File: src/rtl/lsu_pkg.sv
`default_nettype none
// ============================================================================
// Module      : lsu_pkg
// Description : Shared types and helpers for the load/store controller:
//               access-size and FSM state enums, store byte-mask constants,
//               and size decoding functions.
// Revision    : 1.0 - initial release
// ============================================================================
package lsu_pkg;

    typedef enum logic [1:0] {
        SZ_B = 2'd0,
        SZ_H = 2'd1,
        SZ_W = 2'd2,
        SZ_D = 2'd3
    } lsu_size_e;

    typedef enum logic [1:0] {
        IDLE   = 2'd0,
        ACCESS = 2'd1,
        RESP   = 2'd2
    } lsu_state_e;

    localparam logic [7:0] MASK_B = 8'h01;
    localparam logic [7:0] MASK_H = 8'h03;
    localparam logic [7:0] MASK_W = 8'h0F;
    localparam logic [7:0] MASK_D = 8'hFF;

    // Number of bytes covered by an access of the given size.
    function automatic logic [3:0] size_to_bytes(input lsu_size_e sz);
        logic [3:0] bytes;
        case (sz)
            SZ_B:    bytes = 4'd1;
            SZ_H:    bytes = 4'd2;
            SZ_W:    bytes = 4'd4;
            default: bytes = 4'd8;
        endcase
        return bytes;
    endfunction

    // Store byte-enable mask for the given size, always low-aligned.
    function automatic logic [7:0] size_to_mask(input lsu_size_e sz);
        logic [7:0] mask;
        case (sz)
            SZ_B:    mask = MASK_B;
            SZ_H:    mask = MASK_H;
            SZ_W:    mask = MASK_W;
            default: mask = MASK_D;
        endcase
        return mask;
    endfunction

endpackage
`default_nettype wire

File: src/rtl/lsu_load_ext.sv
`default_nettype none
// ============================================================================
// Module      : lsu_load_ext
// Description : Combinational load-data extension. Takes the low 1/2/4/8
//               bytes of a raw memory word and zero- or sign-extends them to
//               the full data width. The signed flag has no effect on
//               double-word loads.
// Revision    : 1.0 - initial release
// Ports       : raw       in  XLEN  raw memory word (data starts at bit 0)
//               size      in  2     access size (lsu_size_e)
//               is_signed in  1     sign-extend from the top loaded bit
//               ext       out XLEN  extended result
// ============================================================================
module lsu_load_ext
    import lsu_pkg::*;
#(
    parameter int XLEN = 64
) (
    input  logic [XLEN-1:0] raw,
    input  lsu_size_e       size,
    input  logic            is_signed,
    output logic [XLEN-1:0] ext
);

    always_comb begin
        ext = raw;
        case (size)
            SZ_B:    ext = {{(XLEN-8){is_signed & raw[7]}},   raw[7:0]};
            SZ_H:    ext = {{(XLEN-16){is_signed & raw[15]}}, raw[15:0]};
            SZ_W:    ext = {{(XLEN-32){is_signed & raw[31]}}, raw[31:0]};
            default: ext = raw;
        endcase
    end

endmodule
`default_nettype wire

File: src/rtl/lsu_mem_ctrl.sv
`default_nettype none
// ============================================================================
// Module      : lsu_mem_ctrl
// Description : Load/store controller in front of the memory model. Accepts
//               one request at a time, checks alignment, drives the memory
//               read or write port for exactly one cycle and returns a
//               registered, size-extended response.
// Revision    : 1.0 - initial release
// Config      : LSU_PIPE_EN - when defined, a new request may be accepted in
//               the same cycle the response is consumed (2-cycle throughput);
//               otherwise requests are only taken in IDLE (3-cycle).
// Ports       : clock, reset_n (async active-low)
//               req_valid/req_ready/req_we/req_addr/req_wdata/req_size/
//               req_signed            request channel
//               resp_valid/resp_ready/resp_rdata/resp_err  response channel
//               mem_rd_en/mem_rd_addr/mem_rd_data          memory read port
//               mem_we_en/mem_we_addr/mem_we_data/mem_we_mask  write port
// ============================================================================
module lsu_mem_ctrl
    import lsu_pkg::*;
#(
    parameter int               XLEN      = 64,
    parameter logic [XLEN-1:0]  ERR_RDATA = '0
) (
    input  logic            clock,
    input  logic            reset_n,

    input  logic            req_valid,
    output logic            req_ready,
    input  logic            req_we,
    input  logic [XLEN-1:0] req_addr,
    input  logic [XLEN-1:0] req_wdata,
    input  logic [1:0]      req_size,
    input  logic            req_signed,

    output logic            resp_valid,
    input  logic            resp_ready,
    output logic [XLEN-1:0] resp_rdata,
    output logic            resp_err,

    output logic            mem_rd_en,
    output logic [XLEN-1:0] mem_rd_addr,
    input  logic [XLEN-1:0] mem_rd_data,
    output logic            mem_we_en,
    output logic [XLEN-1:0] mem_we_addr,
    output logic [XLEN-1:0] mem_we_data,
    output logic [7:0]      mem_we_mask
);

    lsu_state_e      state_q, state_d;
    logic            we_q, we_d;
    lsu_size_e       size_q, size_d;
    logic            signed_q, signed_d;
    logic [XLEN-1:0] resp_rdata_q, resp_rdata_d;
    logic            resp_err_q, resp_err_d;
    logic            mem_rd_en_q, mem_rd_en_d;
    logic [XLEN-1:0] mem_rd_addr_q, mem_rd_addr_d;
    logic            mem_we_en_q, mem_we_en_d;
    logic [XLEN-1:0] mem_we_addr_q, mem_we_addr_d;
    logic [XLEN-1:0] mem_we_data_q, mem_we_data_d;
    logic [7:0]      mem_we_mask_q, mem_we_mask_d;

    lsu_size_e       req_size_e;
    logic [XLEN-1:0] align_mask;
    logic            misaligned;
    logic [XLEN-1:0] load_ext;

    assign req_size_e = lsu_size_e'(req_size);
    // Low address bits that must be zero: size_bytes - 1.
    assign align_mask = {{(XLEN-4){1'b0}}, size_to_bytes(req_size_e)} - XLEN'(1);
    assign misaligned = |(req_addr & align_mask);

    // Extension acts on the latched size/sign while the read port is live.
    lsu_load_ext #(
        .XLEN      (XLEN)
    ) u_load_ext (
        .raw       (mem_rd_data),
        .size      (size_q),
        .is_signed (signed_q),
        .ext       (load_ext)
    );

    always_comb begin
        state_d       = state_q;
        we_d          = we_q;
        size_d        = size_q;
        signed_d      = signed_q;
        resp_rdata_d  = resp_rdata_q;
        resp_err_d    = resp_err_q;
        // Memory port registers are only non-zero for the ACCESS cycle, so
        // they default to zero and are loaded only on entry to ACCESS.
        mem_rd_en_d   = 1'b0;
        mem_rd_addr_d = '0;
        mem_we_en_d   = 1'b0;
        mem_we_addr_d = '0;
        mem_we_data_d = '0;
        mem_we_mask_d = '0;
        req_ready     = 1'b0;

        case (state_q)
            IDLE: begin
                req_ready = 1'b1;
            end
            ACCESS: begin
                state_d      = RESP;
                resp_err_d   = 1'b0;
                resp_rdata_d = we_q ? '0 : load_ext;
            end
            RESP: begin
                if (resp_ready) begin
                    state_d      = IDLE;
                    resp_rdata_d = '0;
                    resp_err_d   = 1'b0;
                end
`ifdef LSU_PIPE_EN
                req_ready = resp_ready;
`endif
            end
            default: begin
                state_d = IDLE;
            end
        endcase

        // Request acceptance overrides the RESP->IDLE transition when the
        // pipelined build takes a new request alongside the response.
        if (req_valid && req_ready) begin
            we_d     = req_we;
            size_d   = req_size_e;
            signed_d = req_signed;
            if (misaligned) begin
                state_d      = RESP;
                resp_err_d   = 1'b1;
                resp_rdata_d = ERR_RDATA;
            end else begin
                state_d = ACCESS;
                if (req_we) begin
                    mem_we_en_d   = 1'b1;
                    mem_we_addr_d = req_addr;
                    mem_we_data_d = req_wdata;
                    mem_we_mask_d = size_to_mask(req_size_e);
                end else begin
                    mem_rd_en_d   = 1'b1;
                    mem_rd_addr_d = req_addr;
                end
            end
        end
    end

    always_ff @(posedge clock or negedge reset_n) begin
        if (!reset_n) begin
            state_q       <= IDLE;
            we_q          <= 1'b0;
            size_q        <= SZ_B;
            signed_q      <= 1'b0;
            resp_rdata_q  <= '0;
            resp_err_q    <= 1'b0;
            mem_rd_en_q   <= 1'b0;
            mem_rd_addr_q <= '0;
            mem_we_en_q   <= 1'b0;
            mem_we_addr_q <= '0;
            mem_we_data_q <= '0;
            mem_we_mask_q <= '0;
        end else begin
            state_q       <= state_d;
            we_q          <= we_d;
            size_q        <= size_d;
            signed_q      <= signed_d;
            resp_rdata_q  <= resp_rdata_d;
            resp_err_q    <= resp_err_d;
            mem_rd_en_q   <= mem_rd_en_d;
            mem_rd_addr_q <= mem_rd_addr_d;
            mem_we_en_q   <= mem_we_en_d;
            mem_we_addr_q <= mem_we_addr_d;
            mem_we_data_q <= mem_we_data_d;
            mem_we_mask_q <= mem_we_mask_d;
        end
    end

    assign resp_valid  = (state_q == RESP);
    assign resp_rdata  = resp_rdata_q;
    assign resp_err    = resp_err_q;
    assign mem_rd_en   = mem_rd_en_q;
    assign mem_rd_addr = mem_rd_addr_q;
    assign mem_we_en   = mem_we_en_q;
    assign mem_we_addr = mem_we_addr_q;
    assign mem_we_data = mem_we_data_q;
    assign mem_we_mask = mem_we_mask_q;

endmodule
`default_nettype wire
File: config.mk
export PLATFORM = asap7
export DESIGN_NAME = lsu_mem_ctrl
export DESIGN_NICKNAME = d
export VERILOG_FILES = /design/src/rtl/lsu_pkg.sv /design/src/rtl/lsu_load_ext.sv /design/src/rtl/lsu_mem_ctrl.sv
export SDC_FILE = /design/constraint.sdc
export NUM_CORES = 1
export LEC_CHECK = 0
export ABC_AREA = 1
export ABC_CLOCK_PERIOD_IN_PS = 249
export BUFFER_PORTS_ARGS = -buffer_cell BUFx2_ASAP7_75t_R
export CORE_AREA = 1 1 19.9 20.1
export CORNER = BC
export CTS_CLUSTER_DIAMETER = 15
export DETAILED_ROUTE_END_ITERATION = 7
export DIE_AREA = 0 0 20.9 21.1
export GPL_TIMING_DRIVEN = 0
export PLACE_DENSITY = 0.81
export SETUP_SLACK_MARGIN = 20.0
export SYNTH_ARGS = -nofsm -noshare
export SYNTH_HDL_FRONTEND = slang
export SYNTH_HIERARCHICAL = 1
export SYNTH_MINIMUM_KEEP_SIZE = 0
export SYNTH_SLANG_ARGS = --single-unit
File: constraint.sdc
# times in ps, capacitances in fF
create_clock -name clock -period 249 [get_ports clock]
set_input_delay 24.9 -clock clock [delete_from_list [all_inputs] [get_ports clock]]
set_output_delay 24.9 -clock clock [all_outputs]
set_load 5 [all_outputs]
# Word level (Yosys, flattened, before mapping)

Cells that the tools add are included.

Bits of input ports: 200
Output and inout port bits: 269
Logic and storage cells: 66
Flip-flop bits (word level): 273

Add/sub/neg operators: 1
Bitwise operators: 4
Mux-type cells: 35
Equality and inequality tests: 8
Reduce and logical (&&, ||, !) cells: 6

Operators by type and width:

| kind                | number |
|---|---|
| $mux 64             | 13 |
| $pmux 64 s3         | 1 |
| $pmux 64 s2         | 1 |
| $and 64x64->64      | 1 |
| $reduce_or 64->1    | 1 |
| $mux 8              | 3 |
| $pmux 8 s3          | 1 |
| $pmux 4 s3          | 1 |
| $mux 1              | 10 |
| $eq 2x1->1 const B  | 3 |
| $eq 2x2->1 const B  | 3 |
| $logic_not 2->1     | 3 |
| $mux 2              | 3 |
| $pmux 2 s3          | 1 |
| $sub 4x1->5 const B | 1 |
| $and 1x1->1         | 3 |
| $ne 3x1->1 const B  | 1 |
| $ne 2x2->1 const B  | 1 |
| $pmux 1 s2          | 1 |
| $reduce_and 2->1    | 1 |
| $logic_and 1x1->1   | 1 |

# Logic depth before layout (Yosys ltp)

Gate-level depths: netlist (run 1).

Depth after elaboration: 7
Gate-level depth with buffers: 11
Gate-level depth less buffers: 9

# Hierarchy

Netlist (run 1), hierarchy kept.

By module, submodules not included:

| module       | area an instance (um^2) | cells each | sequential area each (um^2) | times used |
|---|---|---|---|---|
| lsu_mem_ctrl | 168.836                 | 1082       | 101.593                     | 1 |
| lsu_load_ext | 14.478                  | 135        | 0.000                       | 1 |

# Least setup slack after synthesis (run 1)

OpenSTA, ideal clock, no wires.

Kind: flip-flop to flip-flop
Start: reg size_q[1]
End: reg resp_rdata_q[55] (netlist: resp_rdata[55])
Slack: 24.6 ps
Buffers on the path: 2
Cell stages (with the launch flop): 12
Required time: 234.0 ps
Library setup time: 15.0 ps
Clock period less this slack: 224.4 ps
Arrival: 209.4 ps
Cell sequence: DFFASRHQNx1 > INVx1 > INVx3 > NAND2x2 > NOR2x2 > NOR2x2 > BUFx6f > BUFx12f > NAND3x1 > AND4x1 > AOI21x1 > NOR2x1

Cells in the longest elaborated chain, start to end: 6
Elaborated cells between the ends (all ways): 8
Those cells by class: eq/ne (2); mux (5); reduce/logical (1)

Ends and longest elaborated chain:

| item                                     | RTL line            | RTL |
|---|---|---|
| start, declared                          | lsu_mem_ctrl.sv:52  | `lsu_size_e size_q, size_d;` |
| start signal, assigned                   | lsu_mem_ctrl.sv:166 | `size_q <= size_d;` |
| $eq 2x2->1, or another cell as far along | lsu_load_ext.sv:27  | `case (size)` |
| $pmux 64 s3 (*)                          | lsu_load_ext.sv:27  |  |
| named net load_ext[55]                   | lsu_mem_ctrl.sv:66  | `logic [XLEN-1:0] load_ext;` |
| $mux 64 (*)                              | lsu_mem_ctrl.sv:107 | `resp_rdata_d = we_q ? '0 : load_ext;` |
| $pmux 64 s2 (*)                          | lsu_mem_ctrl.sv:100 | `case (state_q)` |
| $mux 64                                  | lsu_mem_ctrl.sv:130 | `if (misaligned) begin` |
| $mux 64 (*)                              | lsu_mem_ctrl.sv:126 | `if (req_valid && req_ready) begin` |
| named net resp_rdata_d[55]               | lsu_mem_ctrl.sv:54  | `logic [XLEN-1:0] resp_rdata_q, resp_rdata_d;` |
| end signal, assigned                     | lsu_mem_ctrl.sv:168 | `resp_rdata_q <= resp_rdata_d;` |
| end, declared                            | lsu_mem_ctrl.sv:54  |  |

The timed path passes the listed nets; every way through them passes the cells marked *.
A chain may end at the register's enable or synchronous reset.

# Worst setup path in the final report (run 1)

Start: reg state_q[1]
End: out req_ready

Cells in the longest elaborated chain, start to end: 2

Ends and longest elaborated chain:

| item                   | RTL line            | RTL |
|---|---|---|
| start, declared        | lsu_mem_ctrl.sv:50  | `lsu_state_e state_q, state_d;` |
| start signal, assigned | lsu_mem_ctrl.sv:164 | `state_q <= state_d;` |
| $logic_not 2->1        | lsu_mem_ctrl.sv:100 |  |
| $mux 1                 | lsu_mem_ctrl.sv:100 |  |
| end, declared          | lsu_mem_ctrl.sv:29  | `output logic req_ready,` |

Every way passes these cells.

==> results.md, run 1 <==
- Commonest non-fill, non-tap cells in the layout: BUFx2, INVx1, DFFASRHQNx1, TIEHIx1, NOR2x1
- Die height: between 20 and 25 um
- Slew Viols, Final: 0
- Vias in the first global route: 15961
- Clk Latency, worst-skew pair: 79 ps
- Footprint of the multi-input gates: around 56 sq um
- Cell Area, Synth: 183 sq um
- Final hold viol count: 0
- First-pass GRT wire length: slightly above 9 mm
- Max Cap Viol: 0
- Crit-path cells: BUFx6f -> BUFx4f -> AND2x2 -> BUFx2
- Hold path startpoint: req_addr[24]
- Buffers on Ports: around 460
- Grt total ovfl: 0
- Routed Antenna Nets: 0
- Cell area power density: ~15000 mW/mm^2
- Final setup fails: 0
- Syn avg cell area: 0.151 sq um
- All-layer global routing usage: about 17%
- Seq cells post-synth: 268
- Status: complete, no violations
- Pin count of the biggest net entering global routing: 87
- Largest stage delay, worst path: 47 ps
- Worst Setup Start Kind: register
- Slew margin rel.: roughly a fifth
- Nets@finish: 2939
- Ys Warns: 33
- Skew final: 7.26 ps
- Final WL: 7.71 mm
- Crit path DAT: between 200 and 250 ps
- Clk sinks: approximately 270
- Simple-gate share of the synthesized area: about a quarter
- Layout area overhead: 63.0%
- Post-synthesis sequential area ratio: a little under three fifths
- Pleak: roughly 160 nW
- Reg clk slew, reported paths: 17 ps
- CP Launch Point: state_q[1]
- Post-synthesis compound-gate area fraction: 6.11%
- HP Class: input port to register
- Num rows: 70
- Sequential standard cell area: 102 sq um
- Xor/xnor cell area share of the yosys netlist: 0%
- Fillers: 1080
- Placed instance area: around 230 sq um
- Core Footprint: 356 sq um
- CTS Buf Count: 30
- Final Cycle Share: just over 90%
- CP Max Fanout: 10
- Router iterations before antenna repair: 4
- Top Ports: about 470
- Post-synthesis adder-cell area fraction: 0%
- Residual DRC count: 0
- CTS tree: built
- Slew @ Worst Pin: roughly 260 ps
- Commonest non-fill, non-tap cell in the layout: BUFx2
- Starting Density: about half
- Non-Filler Instances: 2900
- R2R Path Start: state_q[1]
- Vias per cell: between 6 and 7
- Peak supply drop: between 7000 and 8000 uV
- Combinational family with the most area after synthesis: simple AND/OR/NAND/NOR gates
- N_diodes: 0
- Distinct cells, synth: 23
- Fin crit period: around 230 ps
- CTS Buffer Depth: 3
- Req. time, crit path: around 220 ps
- Die footprint: 441 sq um
- Hpwl dp: 3.51 mm
- Slowest-stage cell, CP: DFFASRHQNx1
- Crit path kind: register to output pin
- Via count: about 19000
- GP Congestion: between 0.6 and 0.7
- Share of cells above drive strength 1: a little over half
- Fmax: about 4.3 GHz
- Crit. End Element: output pin
- Clock root cell: BUFx4
- DR iter-0 viols: 306
- DP Cell Count: 2088
- Design Area, Final: roughly 300 sq um
- Gate Count Post-Synth: 1217
- H-tree depth: 1
- Die X: about 21 um
- Avg WL per Cell: about 2.7 um
- Unrepaired setup endpoints after global routing: yes
-- power breakdown --
part           leakage [nW]  switching (mW)  internal, mW  total (mW)
clock                  7.93           0.644         0.932        1.58
combinational           127            1.01         0.694        1.70
sequential             27.1          0.0430          1.11        1.15
total                   162            1.69          2.74        4.43
-- sequential cells by signal, indices dropped and copies added, names as in the netlist --
signal and count:
signed_q 1, we_q 1, resp_err 1, mem_rd_en 1, mem_rd_addr 64, size_q 2, mem_we_mask 4, state_q 2
mem_we_addr 64, mem_we_data 64, resp_rdata 64
-- cells by family after synthesis --
kind of cell    count (synthesis)
compound gates                 99
buf+inv                       439
flops                         268
other cells                     1
simple gates                  410
-- final cells by class --
class	instances	share of cell area (%)
Buffer	82	3.33
Clock inverter	3	0.0732
Multi-Input combinational cell	509	18.8
Timing Repair Buffer	1223	30.3
Inverter	357	5.25
Clock buffer	50	2.94
Tie cell	268	3.92
Sequential cell	268	34.0
Tap cell	140	1.37
-- layer usage --
layer / GRT usage (%) / wire [um]
M2: 31.1 / 1820
M3: 37.1 / 4000
M4: 6.71 / 1110
M5: 8.97 / 771
M6: 0 / 0
M7: 0 / 1
-- worst max-delay path: cells and delay by family (launching register included) --
| family | cells | cell delay (ps) |
|---|---|---|
| flops | 1 | 47 |
| simple gates | 1 | 17 |
| buf+inv | 3 | 58 |
-- repair_timing --
| action | in CTS | in global routing |
|---|---|---|
| gates cloned | 0 | 4 |
| pin swaps | 2 | 1 |
| hold endpoints to repair | 437 | 209 |
| hold buffers | 431 | 310 |
| resized for setup | 2 | 11 |
| setup buffers | 4 | 10 |
| setup endpoints to repair | 48 | 59 |
-- Yosys cell counts (all sizes together) --
library cell / n / area share [%]
INV: 357 / 8.5
AOI21: 67 / 4.3
NAND3: 33 / 2.9
BUF: 82 / 5.4
TIEHI: 1 / 0.024
OAI21: 18 / 1.1
NOR2: 140 / 6.8
AND4: 64 / 3.6
AND2: 132 / 9.2
OA21: 1 / 0.056
DFFASRHQN: 268 / 55
AO21: 12 / 0.57
OR3: 1 / 0.048
NAND2: 40 / 2.0
AO22: 1 / 0.072
-- metrics by stage --
| stage | setup TNS (ps) | hold WS, ps | total power [mW] | setup WS, ps | utilization [%] |
|---|---|---|---|---|---|
| global route | 0 | -1.18 | 4.50 | 13.5 | 83.9 |
| detailed placement | -9.38 | 30.2 | 2.50 | -1.51 | 65.6 |
| global placement | -25563 | 37.6 | 2.48 | -113 | 65.3 |
| CTS | 0 | -41.3 | 4.15 | 15.5 | 77.1 |
| finish | 0 | 0.965 | 4.43 | 17.6 | 83.9 |
| floorplan | 0 | 8.00 | 2.16 | 24.6 | - |
-- final timing paths --
path	endpoint	slack, ps	cells after the start
min in group asynchronous	mem_we_data[18]	12	6
worst max-delay path	req_ready	18	4
max in group asynchronous	resp_rdata[52]	64	7
worst min-delay path	mem_rd_addr[24]	1	6
worst min register to register	resp_err	48	2
worst max register to register	mem_we_addr[52]	18	11
(Power assumes the default switching activity.)
==> run 2, diff against run 1 <==
--- a/config.mk
+++ b/config.mk
@@ -5,16 +5,15 @@
 export SDC_FILE = /design/constraint.sdc
 export NUM_CORES = 1
 export LEC_CHECK = 0
-export ABC_AREA = 1
 export ABC_CLOCK_PERIOD_IN_PS = 249
 export BUFFER_PORTS_ARGS = -buffer_cell BUFx2_ASAP7_75t_R
-export CORE_AREA = 1 1 19.9 20.1
+export CORE_AREA = 1 1 20.6 20.8
 export CORNER = BC
 export CTS_CLUSTER_DIAMETER = 15
 export DETAILED_ROUTE_END_ITERATION = 7
-export DIE_AREA = 0 0 20.9 21.1
+export DIE_AREA = 0 0 21.6 21.8
 export GPL_TIMING_DRIVEN = 0
-export PLACE_DENSITY = 0.81
+export PLACE_DENSITY = 0.8
 export SETUP_SLACK_MARGIN = 20.0
 export SYNTH_ARGS = -nofsm -noshare
 export SYNTH_HDL_FRONTEND = slang
==> run 2 against run 1 <==
Critical path depth is 5 higher. Die area rose by 6.8%. Setup slack about the same. Synthesized area is 6.9% higher. Flip-flop and latch count unchanged. Register-to-register slack about the same. Sequential power increased by 14%.
==> results.md, run 2 <==
- Status: complete, no violations (unchanged)
- DRT M2 WL: 2.17 mm (was 1.82 mm)
- Slew Viols, Final: 0 (unchanged)
- Final setup fails: 0 (unchanged)
- Fillers: 1398 (was 1080)
- Top cells by area in the synthesized netlist: DFFASRHQNx1, OA31x2, INVx1 (was DFFASRHQNx1, INVx1, AND2x4)
- Core Footprint: 385 sq um (was 356 sq um)
- Crit path DAT: 293 ps (was 207 ps)
- Worst Setup Start Kind: register (unchanged)
- Vias in the first global route: 16890 (was 15961)
- Top Ports: 469 (unchanged)
- Clk Latency, worst-skew pair: 77 ps (was 79 ps)
- Power after layout: 5.18 mW (was 4.43 mW)
- Unrepaired setup endpoints after global routing: yes (unchanged)
- Die height: 21.8 um (was 21.1 um)
- Pin count of the biggest net entering global routing: 111 (was 87)
- Starting Density: 50.8% (was 51.5%)
- Num rows: 73 (was 70)
- First-pass GRT wire length: 10.1 mm (was 9.34 mm)
- N_diodes: 0 (unchanged)
- DR WL M3: 3.97 mm (was 4.00 mm)
- DP Worst Slack: 23.7 ps (was -1.51 ps)
- Residual DRC count: 0 (unchanged)
- GP Congestion: 0.578 (was 0.611)
- Layout area overhead: 53.0% (was 63.0%)
- Commonest non-fill, non-tap cells in the layout: BUFx2, INVx1, DFFASRHQNx1, TIEHIx1, AND2x2 (was BUFx2, INVx1, DFFASRHQNx1, TIEHIx1, NOR2x1)
- Final Cycle Share: 92.9% (about the same)
- Via count: 19850 (was 18915)
- R2r setup slk: 18 ps (about the same)
- H-tree depth: 1 (unchanged)
- Syn avg cell area: 0.155 sq um (was 0.151 sq um)
- Count leader, synth: INVx1 (unchanged)
- All-layer global routing usage: 17.2% (was 17.1%)
- Post-synth top area cell: DFFASRHQNx1 (unchanged)
- Slew @ Worst Pin: 281 ps (was 259 ps)
- Hpwl dp: 4.04 mm (was 3.51 mm)
- Die footprint: 471 sq um (was 441 sq um)
- R2R Path Start: state_q[0] (was state_q[1])
- CP Launch Point: state_q[0] (was state_q[1])
- Skew final: 5.40 ps (was 7.26 ps)
- Crit. End Element: register (was output pin)
- Worst r2r path cells: 9 (was 11)
- CP Max Fanout: 10 (unchanged)
- Pleak: 157 nW (was 162 nW)
- M4 wire len: 1.52 mm (was 1.11 mm)
- Cell area power density: 17300 mW/mm^2 (was 14800 mW/mm^2)
- CTS tree: built (unchanged)
- Vias per cell: 7.09 (was 6.52)
- Cell Area, Synth: 196 sq um (was 183 sq um)
- Fmax: 4.32 GHz (about the same)
- Nets@finish: 2829 (was 2939)
- Slew margin rel.: 12.3% (was 19.2%)
- Buffers on Ports: 460 (was 461)
- Distinct cells, synth: 29 (was 23)
- Crit path kind: register to register (was register to output pin)
- Post-synth top area share: 51.9% (was 55.4%)
- Clock root cell: BUFx4 (unchanged)
- Ys async rst share: 100% (unchanged)
- Clk sinks: 268 (unchanged)
- HP Class: input port to register (unchanged)
- Router iterations before antenna repair: 4 (unchanged)
- Avg WL per Cell: 2.91 um (was 2.66 um)
- Final worst setup slack: 17.6 ps (about the same)
- Gate Count Post-Synth: 1263 (was 1217)
- Commonest non-fill, non-tap cell in the layout: BUFx2 (unchanged)
- Share of cells above drive strength 1: 60.9% (was 54.5%)
- Post-synth top cells: INVx1, DFFASRHQNx1, AND2x2 (was INVx1, DFFASRHQNx1, NOR2x1)
- Hold path startpoint: req_wdata[28] (was req_addr[24])
- Final hold viol count: 0 (unchanged)
- Peak supply drop: 6540 uV (was 7200 uV)
- Most common flop cell mapped by yosys: DFFASRHQNx1 (unchanged)
- Seq cells post-synth: 268 (unchanged)
- CTS Buf Count: 30 (unchanged)
- Max Cap Viol: 0 (unchanged)
- Hold Crit Depth: 6 (unchanged)
- Reg2reg end: mem_we_data[58] (was mem_we_addr[52])
- Post-synthesis sequential area ratio: 51.9% (was 55.4%)
- Final WL: 8.14 mm (was 7.71 mm)
- Reg clk slew, reported paths: 15 ps (was 17 ps)
- Die X: 21.6 um (was 20.9 um)
- DR iter-0 viols: 475 (was 306)
- Routed Antenna Nets: 0 (unchanged)
- Req. time, crit path: 311 ps (was 224 ps)
- Ys Warns: 33 (unchanged)
- Grt total ovfl: 0 (unchanged)
- Hold Crit Endpoint: mem_we_data[28] (was mem_rd_addr[24])
- Fin crit period: 231 ps (about the same)
- CTS Buffer Depth: 3 (unchanged)
- Setup TNS: 0 ps (unchanged)
==> run 2: cell types whose count changed in the layout (fill, tap and decap cells not counted), moves of 65 or more <==
cell     before   now
AOI21x1      67     2
INVx1       354   269
AND2x2       42   120
BUFx2      1248  1143
NOR2x1      135     2
AND3x1        0    67
==> run 2: per-layer routing <==
metal	global-route usage, %	part of all wire, %
M7	0	0
M6	0	0.061
M5	4.84	5.8
M4	8.18	19
M3	36.6	49
M2	35.0	27
==> run 2: stage by stage <==
step / cell area (sq um) / instances / hold WS (ps) / util, %
2_1_floorplan: 208 / 1530 / 8.00 / -
3_3_place_gp: 245 / 2136 / 36.6 / 63.7
3_5_place_dp: 246 / 2138 / 30.9 / 63.9
4_1_cts: 287 / 2638 / -40.9 / 74.6
5_1_grt: 300 / 2798 / 2.51 / 77.8
6_report: 300 / 2798 / 6.29 / 77.8
==> run 2: timing repair <==
action | 4_1_cts | 5_1_grt
hold buffers | 442 | 158
pin swaps | 0 | 0
endpoints found under the setup margin | 22 | 43
endpoints found under the hold margin | 316 | 141
setup buffers | 3 | 2
resized for setup | 18 | 15
==> run 2: cells by family after synthesis <==
family | count (synthesis) | share of synthesized area, %
and+or+nand+nor | 344 | 17.9
buffers and inverters | 386 | 11.4
AOI/OAI and AO/OA | 264 | 18.8
other | 1 | 0.0223
DFF | 268 | 51.9
==> run 2: worst max path at each step <==
stage | endpoint | depth (start not counted)
global placement | mem_we_data[63] | 1
finish | mem_we_data[58] | 9
CTS | req_ready | 5
global route | req_ready | 5
floorplan | resp_rdata[60] | 8
detailed placement | resp_rdata[48] | 8
==> run 2: critical path, stage by stage (launching register included) <==
cell and delay, ps:
DFFASRHQNx1 42, BUFx6f 16, BUFx3 19, AND4x1 23, OA211x2 21, BUFx6f 15, BUFx12f 18, BUFx12f 19
AND2x4 16, BUFx2 13
==> run 2: final cells by class <==
cell class	instances	area, sq um	share of cell area [%]
tap	146	4.26	1.42
sequential	268	102	33.9
inverter	271	11.9	3.96
multi-input combinational	608	72.0	24.0
clock inverter	5	0.379	0.126
buffer	115	11.5	3.82
timing repair buffer	1067	78.5	26.2
tie	268	11.7	3.91
clock buffer	50	8.00	2.67
==> run 2: report_power, final <==
group	total (mW)	internal, mW	switching (mW)
logic	2.38	1.16	1.22
registers	1.31	1.21	0.101
clock network	1.48	0.831	0.650
